===== config.mk =====
export PLATFORM = ihp-sg13g2
export DESIGN_NAME = quick_spi_sequencer
export DESIGN_NICKNAME = d
export VERILOG_FILES = /design/src/rtl/quick_spi_pkg.sv /design/src/rtl/quick_spi_sync_fifo.sv /design/src/rtl/quick_spi_sequencer.sv
export SDC_FILE = /design/constraint.sdc
export NUM_CORES = 1
export LEC_CHECK = 0
export ABC_AREA = 1
export BUFFER_PORTS_ARGS = -buffer_cell sg13g2_buf_2
export CORE_MARGIN = 20
export CORE_UTILIZATION = 57
export DETAILED_ROUTE_END_ITERATION = 12
export PLACE_DENSITY = 0.88
export SYNTH_ARGS = -nofsm -noshare
export SYNTH_HDL_FRONTEND = slang
export SYNTH_SLANG_ARGS = --single-unit

===== constraint.sdc =====
create_clock -name clk -period 1.75 [get_ports clk]
set_input_delay 0 -clock clk [delete_from_list [all_inputs] [get_ports clk]]
set_output_delay 0 -clock clk [all_outputs]
set_load 0.1 [all_outputs]

===== src/rtl/quick_spi_pkg.sv =====
// Shared op encodings and sequencer FSM states for the quick_spi command front-end.
// Pure declarations: no latency, no backpressure.
package quick_spi_pkg;

  localparam logic OP_READ  = 1'b0;
  localparam logic OP_WRITE = 1'b1;

  typedef enum logic [1:0] {
    ST_IDLE     = 2'd0,
    ST_LAUNCH   = 2'd1,
    ST_WAIT_EOT = 2'd2,
    ST_GAP      = 2'd3
  } seq_state_t;

endpackage


===== src/rtl/quick_spi_sync_fifo.sv =====
// Synchronous FIFO, power-of-2 DEPTH; read data is the registered head (no bypass), 0-cycle read latency.
// Pushes while full and pops while empty are ignored; full/empty/count derive from the registered count.
module quick_spi_sync_fifo #(
  parameter int WIDTH = 8,
  parameter int DEPTH = 4
) (
  input  logic                     clk,
  input  logic                     reset_n,
  input  logic                     i_push,
  input  logic [WIDTH-1:0]         i_push_dat,
  input  logic                     i_pop,
  output logic [WIDTH-1:0]         o_pop_dat,
  output logic                     o_full,
  output logic                     o_empty,
  output logic [$clog2(DEPTH):0]   o_count
);

  localparam int PW = $clog2(DEPTH);
  localparam logic [PW:0] FULL_CNT = (PW+1)'(DEPTH);

  logic [WIDTH-1:0] r_mem [DEPTH];
  logic [PW-1:0]    r_wr_ptr;
  logic [PW-1:0]    r_rd_ptr;
  logic [PW:0]      r_count;
  logic             w_push;
  logic             w_pop;

  assign w_push = i_push && !o_full;
  assign w_pop  = i_pop && !o_empty;

  always_ff @(posedge clk or negedge reset_n) begin
    if (!reset_n) begin
      r_wr_ptr <= '0;
      r_rd_ptr <= '0;
      r_count  <= '0;
    end else begin
      if (w_push) r_wr_ptr <= r_wr_ptr + 1'b1;
      if (w_pop)  r_rd_ptr <= r_rd_ptr + 1'b1;
      case ({w_push, w_pop})
        2'b10:   r_count <= r_count + 1'b1;
        2'b01:   r_count <= r_count - 1'b1;
        default: r_count <= r_count;
      endcase
    end
  end

  always_ff @(posedge clk) begin
    if (w_push) r_mem[r_wr_ptr] <= i_push_dat;
  end

  assign o_pop_dat = r_mem[r_rd_ptr];
  assign o_full    = (r_count == FULL_CNT);
  assign o_empty   = (r_count == '0);
  assign o_count   = r_count;

endmodule


===== src/rtl/quick_spi_sequencer.sv =====
// Queues host commands and runs them one at a time on quick_spi; start 1 cycle after a head is seen in IDLE.
// cmd_ready = cmd FIFO not full; reads wait for rsp space. Watchdog only with QUICK_SPI_SEQ_TIMEOUT_EN.
import quick_spi_pkg::*;

module quick_spi_sequencer #(
  parameter int NUMBER_OF_SLAVES    = 2,
  parameter int OUTGOING_DATA_WIDTH = 16,
  parameter int INCOMING_DATA_WIDTH = 8,
  parameter int CMD_FIFO_DEPTH      = 4,
  parameter int RSP_FIFO_DEPTH      = 4,
  parameter int TIMEOUT_CYCLES      = 1024
) (
  input  logic                           clk,
  input  logic                           reset_n,
  input  logic                           cmd_valid,
  output logic                           cmd_ready,
  input  logic [NUMBER_OF_SLAVES-1:0]    cmd_slave,
  input  logic                           cmd_operation,
  input  logic [OUTGOING_DATA_WIDTH-1:0] cmd_data,
  output logic                           rsp_valid,
  input  logic                           rsp_ready,
  output logic [INCOMING_DATA_WIDTH-1:0] rsp_data,
  output logic [NUMBER_OF_SLAVES-1:0]    rsp_slave,
  output logic                           start_transaction,
  output logic [NUMBER_OF_SLAVES-1:0]    slave,
  output logic                           operation,
  output logic [OUTGOING_DATA_WIDTH-1:0] outgoing_data,
  input  logic                           end_of_transaction,
  input  logic [INCOMING_DATA_WIDTH-1:0] incoming_data,
  output logic                           busy,
  output logic                           timeout_error
);

  localparam int CMD_W = 1 + NUMBER_OF_SLAVES + OUTGOING_DATA_WIDTH;
  localparam int RSP_W = NUMBER_OF_SLAVES + INCOMING_DATA_WIDTH;
  localparam int RCW   = $clog2(RSP_FIFO_DEPTH) + 1;
  localparam logic [RCW-1:0] RSP_FULL_CNT = RCW'(RSP_FIFO_DEPTH);

  seq_state_t                     r_state;
  logic                           r_start;
  logic [NUMBER_OF_SLAVES-1:0]    r_slave;
  logic                           r_operation;
  logic [OUTGOING_DATA_WIDTH-1:0] r_outgoing_data;

  logic                           w_cmd_push;
  logic                           w_cmd_full;
  logic                           w_cmd_empty;
  logic [CMD_W-1:0]               w_cmd_head;
  logic                           w_head_op;
  logic [NUMBER_OF_SLAVES-1:0]    w_head_slave;
  logic [OUTGOING_DATA_WIDTH-1:0] w_head_data;
  logic                           w_rsp_empty;
  logic [RCW-1:0]                 w_rsp_count;
  logic [RSP_W-1:0]               w_rsp_head;
  logic                           w_rsp_space;
  logic                           w_launch;
  logic                           w_rsp_push;
  logic                           w_timeout;

  assign w_cmd_push = cmd_valid && cmd_ready;
  assign cmd_ready  = !w_cmd_full;

  quick_spi_sync_fifo #(
    .WIDTH (CMD_W),
    .DEPTH (CMD_FIFO_DEPTH)
  ) u_cmd_fifo (
    .clk        (clk),
    .reset_n    (reset_n),
    .i_push     (w_cmd_push),
    .i_push_dat ({cmd_operation, cmd_slave, cmd_data}),
    .i_pop      (w_launch),
    .o_pop_dat  (w_cmd_head),
    .o_full     (w_cmd_full),
    .o_empty    (w_cmd_empty),
    .o_count    ()
  );

  assign {w_head_op, w_head_slave, w_head_data} = w_cmd_head;

  // Only one transfer is ever outstanding and IDLE is reached after its response was pushed,
  // so the live count already covers reads in flight when the launch decision is made.
  assign w_rsp_space = (w_rsp_count < RSP_FULL_CNT);
  assign w_launch    = (r_state == ST_IDLE) && !w_cmd_empty &&
                       ((w_head_op == OP_WRITE) || w_rsp_space);
  assign w_rsp_push  = (r_state == ST_WAIT_EOT) && end_of_transaction &&
                       (r_operation == OP_READ);

  quick_spi_sync_fifo #(
    .WIDTH (RSP_W),
    .DEPTH (RSP_FIFO_DEPTH)
  ) u_rsp_fifo (
    .clk        (clk),
    .reset_n    (reset_n),
    .i_push     (w_rsp_push),
    .i_push_dat ({r_slave, incoming_data}),
    .i_pop      (rsp_ready),
    .o_pop_dat  (w_rsp_head),
    .o_full     (),
    .o_empty    (w_rsp_empty),
    .o_count    (w_rsp_count)
  );

  assign rsp_valid              = !w_rsp_empty;
  assign {rsp_slave, rsp_data}  = w_rsp_head;

`ifdef QUICK_SPI_SEQ_TIMEOUT_EN
  localparam int TW = $clog2(TIMEOUT_CYCLES) + 1;
  localparam logic [TW-1:0] TIMER_LAST = TW'(TIMEOUT_CYCLES - 1);

  logic [TW-1:0] r_timer;
  logic          r_timeout_error;

  assign w_timeout = (r_state == ST_WAIT_EOT) && !end_of_transaction && (r_timer == TIMER_LAST);

  always_ff @(posedge clk or negedge reset_n) begin
    if (!reset_n) begin
      r_timer         <= '0;
      r_timeout_error <= 1'b0;
    end else begin
      if (r_state == ST_LAUNCH)
        r_timer <= '0;
      else if (r_state == ST_WAIT_EOT && !w_timeout)
        r_timer <= r_timer + 1'b1;
      if (w_timeout)
        r_timeout_error <= 1'b1;
    end
  end

  assign timeout_error = r_timeout_error;
`else
  assign w_timeout     = 1'b0;
  assign timeout_error = 1'b0;
`endif

  always_ff @(posedge clk or negedge reset_n) begin
    if (!reset_n) begin
      r_state         <= ST_IDLE;
      r_start         <= 1'b0;
      r_slave         <= '0;
      r_operation     <= 1'b0;
      r_outgoing_data <= '0;
    end else begin
      case (r_state)
        ST_IDLE: begin
          if (w_launch) begin
            r_slave         <= w_head_slave;
            r_operation     <= w_head_op;
            r_outgoing_data <= w_head_data;
            r_start         <= 1'b1;
            r_state         <= ST_LAUNCH;
          end
        end
        ST_LAUNCH: begin
          r_start <= 1'b0;
          r_state <= ST_WAIT_EOT;
        end
        ST_WAIT_EOT: begin
          if (end_of_transaction || w_timeout)
            r_state <= ST_GAP;
        end
        ST_GAP:  r_state <= ST_IDLE;
        default: r_state <= ST_IDLE;
      endcase
    end
  end

  assign start_transaction = r_start;
  assign slave             = r_slave;
  assign operation         = r_operation;
  assign outgoing_data     = r_outgoing_data;
  assign busy              = (r_state != ST_IDLE) || !w_cmd_empty;

endmodule


## After elaboration in Yosys (flattened, before gate mapping)

Memories as Yosys holds them, arrays and structs flattened.
Index checks and enable logic that the tools add are counted.
W data, S select, Z words.

- Bits in registers: 36
- Memories kept: 2
- Input bits: 32
- Memory bits (writable): 116
- Logic and storage cells: 70
- Bits in read-only memories: 0
- Bits in latches: 0
- Output and inout port bits: 34

- Add/sub/neg operators: 8
- Reductions and logical operators: 25
- Order comparisons: 1
- Multiplexer cells: 11
- Divide/modulo/power cells: 0
- Bitwise logic cells: 1
- Equality and inequality tests: 11
- Shift-type cells: 0
- Multipliers: 0

Memories:

| name | words | bits a word | read ports | clocked after Yosys merged registers in | wr ports | RTL line | text |
|---|---|---|---|---|---|---|---|
| u_cmd_fifo.r_mem | 4 | 19 | 1 | 0 | 1 | quick_spi_sync_fifo.sv:21 | `logic [WIDTH-1:0] r_mem [DEPTH];` |
| u_rsp_fifo.r_mem | 4 | 10 | 1 | 0 | 1 | quick_spi_sync_fifo.sv:21 |  |

Operator list:

| cell | count |
|---|---|
| $pmux W3 S2 | 2 |
| $logic_and A1 B1 Y1 | 9 |
| $add A2 B1 Y2 const B | 4 |
| $eq A2 B2 Y1 const B | 4 |
| $pmux W2 S4 | 1 |
| $reduce_bool A2 Y1 | 4 |
| $add A3 B1 Y3 const B | 2 |
| $eq A2 B1 Y1 const B | 3 |
| $eq A3 B3 Y1 const B | 2 |
| $logic_not A3 Y1 | 2 |
| $reduce_and A2 Y1 | 3 |
| $sub A3 B1 Y3 const B | 2 |
| $mux W1 | 5 |
| $logic_not A1 Y1 | 4 |
| $mux W2 | 2 |
| $lt A3 B3 Y1 const B | 1 |
| $logic_not A2 Y1 | 1 |
| $logic_or A1 B1 Y1 | 2 |
| $ne A2 B1 Y1 const B | 1 |
| $ne A2 B2 Y1 const B | 1 |
| $pmux W1 S2 | 1 |
| $not A1 Y1 | 1 |

## Logic depth before layout (Yosys ltp)

Gate-level depths: netlist (run 1).

- Depth after elaboration: 7
- Gate-level depth with buffers: 10
- Mapped depth without buffers: 9

## Hierarchy

From an unflattened synthesis (run 1), not the netlist that was laid out.

- Cell total of the unflattened synthesis: 773
- Area, all modules: 12667.0 µm²

By module, submodules not included:

| module | times used | area each (µm²) | seq. area each (µm²) | cells an instance |
|---|---|---|---|---|
| quick_spi_sync_fifo (u_cmd_fifo) | 1 | 6946.6 | 4066.1 | 423 |
| quick_spi_sync_fifo (u_rsp_fifo) | 1 | 3969.5 | 2302.5 | 244 |
| quick_spi_sequencer | 1 | 1750.9 | 1077.8 | 106 |

## Least setup slack after synthesis (run 1)

Ideal clock, no wire load.

- Path type: register to register
- From: reg u_rsp_fifo.r_count[0], in the netlist u_rsp_fifo.o_count[0]
- To: reg u_rsp_fifo.r_count[0], in the netlist u_rsp_fifo.o_count[0]
- Slack: 0.411 ns
- Stages on the path, launching flop included: 7
- Period minus slack after synthesis: 1.339 ns
- Required time: 1.626 ns
- Data arrival time: 1.215 ns
- Path buffers: 0
- Cell sequence: dfrbpq_1 nor2_1 nand2_1 nand2_2 nand2b_1 nand2_1 xor2_1

- Cells in the longest elaborated chain, start to end: 5
- Elaborated cells between the ends (all ways): 12

Ends and longest elaborated chain:

| what | RTL line | text |
|---|---|---|
| from (decl) | quick_spi_sync_fifo.sv:24 | `logic [PW:0] r_count;` |
| from (signal assigned) | quick_spi_sync_fifo.sv:40 | `2'b10: r_count <= r_count + 1'b1;` |
| from (signal assigned) | quick_spi_sync_fifo.sv:41 | `2'b01: r_count <= r_count - 1'b1;` |
| from (signal assigned) | quick_spi_sync_fifo.sv:42 | `default: r_count <= r_count;` |
| $logic_not A3 Y1 * | quick_spi_sync_fifo.sv:53 | `assign o_empty = (r_count == '0);` |
| $logic_not A1 Y1 * | - |  |
| via rsp_valid | quick_spi_sequencer.sv:20 | `output logic rsp_valid,` |
| $logic_and A1 B1 Y1 * | quick_spi_sync_fifo.sv:29 | `assign w_pop = i_pop && !o_empty;` |
| $eq A2 B1 Y1 / $eq A2 B2 Y1 (equally long branches) | quick_spi_sync_fifo.sv:39 | `case ({w_push, w_pop})` |
| $pmux W3 S2 / $reduce_bool A2 Y1 (equally long branches) | - |  |

Mark *: on every way through the listed nets, which the timed path passes. The rest lies on a longest branch.
A chain may end at the register's enable or synchronous reset.

## Worst setup path after layout (run 1)

- From: reg u_rsp_fifo.r_rd_ptr[0]
- To: out rsp_data[3]

- Cells in the longest elaborated chain, start to end: 1

Ends and longest elaborated chain:

| what | RTL line | text |
|---|---|---|
| from (decl) | quick_spi_sync_fifo.sv:23 | `logic [PW-1:0] r_rd_ptr;` |
| from (signal assigned) | quick_spi_sync_fifo.sv:38 | `if (w_pop) r_rd_ptr <= r_rd_ptr + 1'b1;` |
| $mem_v2 Z4 W10 | - |  |
| to (decl) | quick_spi_sequencer.sv:22 | `output logic [INCOMING_DATA_WIDTH-1:0] rsp_data,` |

No other way between the ends.

==> results of run 1 <==
==> metrics by stage <==
stage,util,worst slack [ns],hold slack (ns),cell area [um2]
4_1_cts,0.728,0.166,0.218,16100
3_3_place_gp,0.635,0.430,0.220,14000
2_1_floorplan,-,0.411,0.0970,13700
3_5_place_dp,0.635,0.402,0.232,14000
5_1_grt,0.728,0.00241,0.221,16100
6_report,0.728,0.167,0.240,16100
==> worst register-to-register path, stage delays in order, from the launching register on <==
cell and delay (ns):
dfrbpq_1 0.20, nor2_2 0.15, nand2_2 0.08, nand2_2 0.08
inv_4 0.05, nand3_1 0.12, buf_1 0.20, buf_1 0.24
nand2_1 0.13, o21ai_1 0.08
==> power groups by stage <==
stage          combinational, mW  sequential (mW)  clock (mW)
5_1_grt                     5.59             7.78        4.08
4_1_cts                     5.11             7.66        3.92
6_report                    5.13             7.67        3.91
3_5_place_dp                5.00             7.68           0
3_3_place_gp                4.85             7.64           0
2_1_floorplan               3.52             8.22           0
==> state kept, by name, summed over array words and instances (netlist names), 2 cells and up <==
signal / cells
u_cmd_fifo.r_rd_ptr: 2
u_rsp_fifo.r_rd_ptr: 2
u_cmd_fifo.r_wr_ptr: 2
u_rsp_fifo.r_wr_ptr: 2
u_rsp_fifo.r_mem: 40
slave: 2
outgoing_data: 16
r_state: 2
u_rsp_fifo.o_count: 3
u_cmd_fifo.r_mem: 76
u_cmd_fifo.o_count: 3
==> cells by family after synthesis <==
kind of cell              after synthesis  share of synthesized area
xor gates and xnor gates               10                     0.0113
AOI/OAI and AO/OA                     231                      0.165
DFF                                   152                      0.578
other                                   2                    0.00113
muxes                                  17                     0.0239
and+or+nand+nor                       208                      0.132
buffers and inverters                 118                     0.0891
==> cell type report <==
cell class                 count  area [um2]  share of cell area
clock buffer                  49        1500              0.0935
inverter                      68         390              0.0243
tie                          117         849              0.0528
clock inverter                 8        43.5             0.00271
multi-input combinational    466        4280               0.266
sequential                   152        7450               0.463
timing repair buffer         161        1570              0.0976
==> worst paths after layout <==
path	from	end	cells past startpoint
max	u_rsp_fifo.r_rd_ptr[0]	rsp_data[3]	6
max reg2reg	u_cmd_fifo.o_count[0]	u_cmd_fifo.r_mem[2][2]	9
min in group asynchronous	reset_n	u_cmd_fifo.r_rd_ptr[1]	2
min reg2reg	u_cmd_fifo.r_mem[0][7]	u_cmd_fifo.r_mem[0][7]	2
min	end_of_transaction	r_state[0]	4
max in group asynchronous	reset_n	u_cmd_fifo.r_rd_ptr[0]	4
==> metal layers <==
layer | global-route usage | vias up
Metal1 | - | 2992
Metal2 | 0.224 | 2588
Metal3 | 0.131 | 139
Metal4 | 0 | 2
Metal5 | 0 | -
==> layout by cell type, fill, tap and decap left out <==
cell type / instances
buf_8: 33
dfrbpq_1: 152
a22oi_1: 10
nand3_1: 13
buf_2: 66
a221oi_1: 1
o21ai_1: 175
nand4_1: 3
nand2_1: 122
nor2b_1: 2
a21oi_1: 44
buf_1: 64
nand2b_1: 3
buf_16: 16
dlygate4sd3_1: 31
nor2_2: 2
nand2_2: 36
inv_4: 3
tiehi: 116
inv_2: 2
inv_1: 71
mux2_1: 17
xnor2_1: 7
xor2_1: 3
nor3_2: 1
tielo: 1
nor2_1: 26
a21o_1: 1
==> out/qor.yml, run 1 <==
outcome:
  status: "finished with violations"
  violations: "max-fanout violations"
power:
  totalPowerFinal_mw: 16.7
  leakage_nw: 512
  powerDensity_nw_per_um2: 1040
  intPower_mw: 11.3
  power_frac_seq: 0.459
  vdd_drop_max_uv: 13300
  pwr-share-clk: 0.234
  comb_power_share: 0.307
  switching_share: 0.324
  p_switching_mw: 5.41
worst_setup_path:
  critPathSlowestCell: "buf_2"
  critPathLaunchType: "register"
  worstPathArrival_ns: 1.58
  max_stage_delay_ns: 0.24
  r2r_slack_ns: 0.28
  end_kind: "output pin"
  crit_buf_inv: 4
  worstPathMaxFanout: 8
  worstSetupPathType: "register to output pin"
  path_delay_family: "buffers and inverters"
  path_cells: "buf_1 -> buf_1 -> buf_1 -> a21oi_1 -> a22oi_1 -> buf_2"
  cp.required_ns: 1.75
  crit_top_cell: "buf_1"
global_routing:
  grt_pass1_wl_mm: 36.9
  grt_max_degree: 17
  grt_pass1_vias: 5847
  gr-total-overflow: 0
  antenna_found_initial: 0
  globalRouteTotalUtil: 0.0861
clock_network:
  clock_path_buffers: 3
  h-tree-depth: 5
  clk_pin_slew_ns: 0.03
  cts_root_buffer: "buf_8"
  cts_buffers: 49
  cts_setup_buffers: 0
  cts_sinks: 152
  cts_tree: "done"
  clock_latency_ns: 0.37
  holdBufCountCts: 31
  postCtsResizedCells: 0
drt:
  routed_via_density: 5.60
  drc_errors: 0
  metal2_length_mm: 12.6
  drtIter0Drc: 364
  dr_wl_metal4_um: 752
  top_layer_used: "Metal5"
  dr_wl_metal3_mm: 9.69
  wl_per_cell_um: 22.6
  first_pass_iters: 4
  vias: 5721
  antenna_left: 0
  totalWireLength_mm: 23.0
sta:
  drv_fanout: 1
  hold_viol: 0
  rsz0062_at_grt: "no"
  tns_ns: 0
  worst_pin_slew_ns: 0.366
  max_slew_margin: 0.854
  max_clock_freq_ghz: 0.632
  finalSetupViolCount: 0
  skew_ns: 0.0148
  maxSlewViolCount: 0
  fin_crit_sh: 0.905
  fin_crit_ns: 1.58
floorplan:
  rows: 39
  coreArea_um2: 22100
  initial_core_util: 0.584
  die-area_um2: 36200
  die_h_um: 190
  ios: 66
  num_tap_cells: 0
  die_width_um: 190
yosys:
  yosys.cell_types.count: 28
  yosys-top-cells-area: "dfrbpq_1, o21ai_1, nand2_1, a21oi_1, nand2_2"
  synth_ff_type: "dfrbpq_1"
  ys_warn_count: 1
  avgSynthCellArea_um2: 17.5
  ys_seq_area_frac: 0.578
  yosys.area.top_type: "dfrbpq_1"
  synthCells: 738
  netlist_area_um2: 12900
  synth_most_common_cell: "o21ai_1"
  netlist_top_cells_count: "o21ai_1, dfrbpq_1, nand2_1"
  ys_seq_elements: 152
  synth_top_area_frac: 0.578
cells_and_area:
  area_delta_synth_final_pct: 24.8
  num-nets-final: 1047
  diodes: 0
  fillCellCount: 900
  final_cell_count_no_fill: 1021
  drive_gt1_frac: 0.156
placed_design:
  post-dp-hpwl_mm: 16.1
  dp.cells: 933
  gp_congestion: 0.514
  io_buffers: 64
min_path:
  hold_class: "input port to register"
job:
  timing.max_cap.violations: 0
Power figures use the tool's default switching activity.
==> run 2: changes to the inputs <==
--- a/config.mk
+++ b/config.mk
@@ -11,2 +11,3 @@
 export CORE_UTILIZATION = 57
+export CTS_BUF_LIST = sg13g2_buf_16
 export DETAILED_ROUTE_END_ITERATION = 12
==> constraint.sdc (replaced) <==
create_clock -name clk -period 1.5 [get_ports clk]
set_input_delay 0.225 -clock clk [delete_from_list [all_inputs] [get_ports clk]]
set_output_delay 0.225 -clock clk [all_outputs]
set_load 0.1 [all_outputs]
==> run 2 against run 1 <==
Combinational power up 34%. Critical path type is now register to register. Clock-buffer cell count did not move. First-iteration DRC count is 20% higher. Core utilization rose by 2.7 points. Worst setup slack got worse by 0.076 ns. The flow still finishes with violations (max-fanout violations). Non-clock buffer count shrank 21. Final area increased by 3.7%.
==> out/qor.yml, run 2 (synthesis results as in run 1) <==
worst_setup_path:
  worstPathMaxFanout: 8
  end_kind: "register"
  worstSetupPathType: "register to register"
  worstPathArrival_ns: 1.54
  critPathSlowestCell: "dfrbpq_1"
  path_cells: "nor2_2 -> nand2_2 -> nand2_2 -> inv_4 -> nand3_1 -> buf_4 -> buf_4 -> buf_1 -> nand2_1 -> o21ai_1"
  critPathLaunchType: "register"
  cp.required_ns: 1.63
  path_delay_family: "simple AND/OR/NAND/NOR gates"
  max_stage_delay_ns: 0.20
  crit_buf_inv: 4
drt:
  dr_wl_metal4_mm: 1.72
  routed_via_density: 6.07
  wl_per_cell_um: 26.1
  vias: 6071
  antenna_left: 0
  dr_wl_metal3_mm: 10.2
  drc_errors: 0
  totalWireLength_mm: 26.1
  first_pass_iters: 5
  metal2_length_mm: 14.2
  drtIter0Drc: 437
floorplan:
  die-area_um2: 36200
  num_tap_cells: 0
  die_width_um: 190
  rows: 39
  initial_core_util: 0.584
  die_h_um: 190
  coreArea_um2: 22100
  ios: 66
global_routing:
  globalRouteTotalUtil: 0.0935
  grt_pass1_wl_mm: 39.1
  grt_max_degree: 17
  grt_pass1_vias: 5791
  gr-total-overflow: 0
  antenna_found_initial: 0
cells_and_area:
  regMostFlops: "u_cmd_fifo.r_mem"
  layout_commonest_cell: "o21ai_1"
  fillCellCount: 798
  area_delta_synth_final_pct: 29.4
  layout_common_cells: "o21ai_1, dfrbpq_1, nand2_1"
  num-nets-final: 1026
  design_area_um2: 16700
  largest_reg_flops: 76
  final_cell_count_no_fill: 1000
  diodes: 0
  drive_gt1_frac: 0.169
sta:
  drv_fanout: 1
  fin_crit_ns: 1.41
  skew_ns: 0.00364
  final.setup.worst_slack_ns: 0.0913
  tns_ns: 0
  holdWs_ns: 0.163
  finalSetupViolCount: 0
  hold_viol: 0
  fin_crit_sh: 0.939
  maxSlewViolCount: 0
  worst_pin_slew_ns: 0.293
  max_clock_freq_ghz: 0.710
  max_slew_margin: 0.883
placed_design:
  io_buffers: 64
  dp.cells: 937
  post-dp-hpwl_mm: 16.4
  place_ws_ns: 0.124
  placed_area_um2: 14400
  gp_congestion: 0.510
clock_network:
  clock_latency_ns: 0.29
  cts_root_buffer: "buf_16"
  cts_sinks: 152
  h-tree-depth: 5
  holdBufCountCts: 0
  clk_pin_slew_ns: 0.02
  cts_tree: "done"
  clock_path_buffers: 3
  cts_buffers: 49
power:
  vdd_drop_max_uv: 19800
  leakage_nw: 504
  powerDensity_nw_per_um2: 1340
min_path:
  hold_class: "input port to register"
job:
  timing.max_cap.violations: 0
outcome:
  violations: "max-fanout violations"
  status: "finished with violations"
run 2: cell types whose count changed in the layout (fill, tap and decap cells not counted):
cell           change
buf_16            +39
buf_2              -4
buf_8             -29
dlygate4sd3_1     -31
buf_4              +4
run 2: worst reg2reg max path, stage by stage, from the launching register on:
cell and delay, ns:
dfrbpq_1 0.20, nor2_2 0.15, nand2_2 0.09, nand2_2 0.08, inv_4 0.06, nand3_1 0.06
buf_4 0.11, buf_4 0.13, buf_1 0.18, nand2_1 0.11, o21ai_1 0.09
run 2: area by class of cell:
cell class                      instances  area, um2  area share
Clock inverter                          8       43.5     0.00261
Multi-Input combinational cell        466       4280       0.256
Clock buffer                           49       2220       0.133
Sequential cell                       152       7450       0.446
Timing Repair Buffer                  140       1450      0.0870
Inverter                               68        390      0.0234
Tie cell                              117        849      0.0509
run 2: layer usage:
| layer | track usage | share of wire | vias to the layer above |
|---|---|---|---|
| Metal1 | - | - | 2957 |
| Metal2 | 0.256 | 0.54 | 2820 |
| Metal3 | 0.129 | 0.39 | 284 |
| Metal4 | 0.00433 | 0.066 | 10 |
| Metal5 | 0 | 0.0014 | - |
run 2: final timing paths:
kind / slack (ns) / to / startpoint / cells past startpoint
max in group asynchronous: 0.90 / u_rsp_fifo.o_count[2] / reset_n / 3
setup / recovery: 0.09 / u_cmd_fifo.r_mem[2][6] / u_cmd_fifo.o_count[0] / 10
hold reg to reg: 0.29 / u_rsp_fifo.r_mem[2][6] / u_rsp_fifo.r_mem[2][6] / 2
min in group asynchronous: 0.18 / outgoing_data[0] / reset_n / 1
setup reg to reg: 0.09 / u_cmd_fifo.r_mem[2][6] / u_cmd_fifo.o_count[0] / 10
hold / removal: 0.16 / r_state[0] / end_of_transaction / 3
run 2: power by group:
group | internal, mW | switching, mW | total, mW
Clock | 4.74 | 1.70 | 6.44
Sequential | 8.19 | 0.819 | 9.01
Combinational | 2.38 | 4.49 | 6.87
Total | 15.3 | 7.01 | 22.3
run 2: stage by stage:
step	power, mW	util
floorplan	13.7	-
global placement	15.3	0.650
detailed placement	15.5	0.650
CTS	22.1	0.753
global route	23.1	0.756
finish	22.3	0.756
run 2: repair_timing:
action,4_1_cts,5_1_grt
setup buffers,0,6
resized for setup,1,4
endpoints found under the setup margin,2,21
pin swaps,1,3
==> run 3: changes to the inputs <==
CELL_PAD_IN_SITES_DETAIL_PLACEMENT = 0   (was unset)
CELL_PAD_IN_SITES_GLOBAL_PLACEMENT = 1   (was unset)
CORE_UTILIZATION = 48   (was 57)
PLACE_DENSITY = 0.9   (was 0.88)
==> run 3 against run 2 <==
The flow still finishes with violations (max-fanout violations). Power decreased by 1.2%. Final cell count down 0.30%. Combinational power decreased by 2%. Register-to-register slack improved by 0.12 ns. Clock skew rose by 0.0056 ns. Largest cell class unchanged. Largest power group unchanged. Highest routed layer unchanged.
==> out/qor.yml, run 3 (synthesis results as in run 1) <==
outcome:
  status: "finished with violations"
  violations: "max-fanout violations"
sta:
  tns_ns: 0
  holdWs_ns: 0.159
  final.setup.worst_slack_ns: 0.101
  finalSetupViolCount: 0
  fin_crit_ns: 1.40
  worst_pin_slew_ns: 0.353
  hold_viol: 0
  max_slew_margin: 0.859
  skew_ns: 0.00925
  rsz0062_at_grt: "no"
  max_clock_freq_ghz: 0.715
  maxSlewViolCount: 0
  drv_fanout: 1
  fin_crit_sh: 0.933
cells_and_area:
  regMostFlops: "u_cmd_fifo.r_mem"
  layout_common_cells: "o21ai_1, dfrbpq_1, nand2_1"
  largest_reg_flops: 76
  diodes: 0
  drive_gt1_frac: 0.184
  fillCellCount: 1254
  layout_commonest_cell: "o21ai_1"
  final_cell_count_no_fill: 997
  area_delta_synth_final_pct: 29.9
  num-nets-final: 1023
floorplan:
  die_width_um: 204
  rows: 42
  die_h_um: 204
  ios: 66
  coreArea_um2: 26000
  die-area_um2: 41600
  initial_core_util: 0.496
  num_tap_cells: 0
worst_setup_path:
  worstPathMaxFanout: 8
  cp.required_ns: 1.27
  worstSetupPathType: "register to output pin"
  critPathLaunchType: "register"
  worstPathArrival_ns: 1.17
  end_kind: "output pin"
power:
  powerDensity_nw_per_um2: 1320
  intPower_mw: 15.4
  switching_share: 0.303
  p_switching_mw: 6.67
  leakage_nw: 718
  vdd_drop_max_uv: 18500
  totalPowerFinal_mw: 22.0
  power_frac_seq: 0.406
  pwr-share-clk: 0.290
  comb_power_share: 0.304
drt:
  first_pass_iters: 4
  drc_errors: 0
  antenna_left: 0
  wl_per_cell_um: 23.0
  dr_wl_metal4_um: 506
  metal2_length_mm: 12.6
  vias: 5533
  totalWireLength_mm: 22.9
  drtIter0Drc: 295
  routed_via_density: 5.55
  dr_wl_metal3_mm: 9.82
job:
  timing.max_cap.violations: 0
global_routing:
  grt_pass1_wl_mm: 36.9
  gr-total-overflow: 0
  grt_max_degree: 17
  grt_pass1_vias: 5762
  antenna_found_initial: 0
  globalRouteTotalUtil: 0.0754
clock_network:
  cts_sinks: 152
  clock_latency_ns: 0.29
  cts_tree: "done"
  holdBufCountCts: 0
  cts_setup_buffers: 0
  clk_pin_slew_ns: 0.02
  cts_root_buffer: "buf_16"
  clock_path_buffers: 3
  cts_buffers: 49
  h-tree-depth: 5
placed_design:
  dp.cells: 940
  gp_congestion: 0.497
  place_ws_ns: 0.189
  post-dp-hpwl_mm: 16.3
  io_buffers: 64
min_path:
  hold_class: "input port to register"
[run 3: changes by cell type in the layout (fill, tap and decap cells not counted)]
cell / delta
inv_4: +1
buf_8: -3
buf_4: +4
buf_2: +7
buf_1: -13
dfrbpq_2: +2
inv_1: -2
inv_2: +1
buf_16: +2
dfrbpq_1: -2
[run 3: repair_timing]
action	in CTS	in global routing
gates resized for setup	5	5
pin swaps	2	2
endpoints found under the setup margin	8	6
[run 3: path summary, 6_finish.rpt]
check	start	endpoint	slack [ns]	cells past startpoint
worst min-delay path	end_of_transaction	r_state[0]	0.16	3
min in group asynchronous	reset_n	u_cmd_fifo.o_count[2]	0.17	1
max in group asynchronous	reset_n	outgoing_data[10]	0.96	2
worst max-delay path	u_rsp_fifo.r_rd_ptr[0]	rsp_data[7]	0.10	5
worst min register to register	u_cmd_fifo.r_mem[2][17]	u_cmd_fifo.r_mem[2][17]	0.28	2
worst max register to register	u_cmd_fifo.r_rd_ptr[0]	outgoing_data[12]	0.21	8
[run 3: cell type report]
type / count / area (um2) / share of cell area
clock inverters: 8 / 43.5 / 0.00260
multi-input cells: 466 / 4280 / 0.256
clock buffers: 49 / 2220 / 0.133
tie cells: 117 / 849 / 0.0507
repair buffers: 137 / 1500 / 0.0895
flip-flops and latches: 152 / 7450 / 0.445
inverters: 68 / 397 / 0.0237
[run 3: routing by layer]
metal	part of all wire	vias up	track usage
Metal4	0.022	6	0.000635
Metal5	0.0011	-	0
Metal3	0.43	103	0.118
Metal2	0.55	2465	0.191
Metal1	-	2959	-
[run 3: power groups by stage]
| stage | Combinational (mW) | Clock, mW | Sequential, mW |
|---|---|---|---|
| 4_1_cts | 6.72 | 6.43 | 8.96 |
| 3_5_place_dp | 6.62 | 0 | 8.95 |
| 5_1_grt | 7.29 | 6.61 | 9.10 |
| 3_3_place_gp | 6.48 | 0 | 8.92 |
| 6_report | 6.71 | 6.39 | 8.95 |
| 2_1_floorplan | 4.11 | 0 | 9.59 |
[run 3: per-stage QoR]
stage,cell area [um2],util
after CTS,16700,0.644
final,16700,0.644
after global placement,14400,0.556
after detailed placement,14400,0.556
after floorplan,13700,-
after global routing,16700,0.644
[run 3: worst max-delay path: stages (launching register included)]
cell and delay, ns:
dfrbpq_2 0.23, buf_2 0.12, buf_4 0.12, a21oi_1 0.08
a22oi_1 0.20, buf_16 0.15
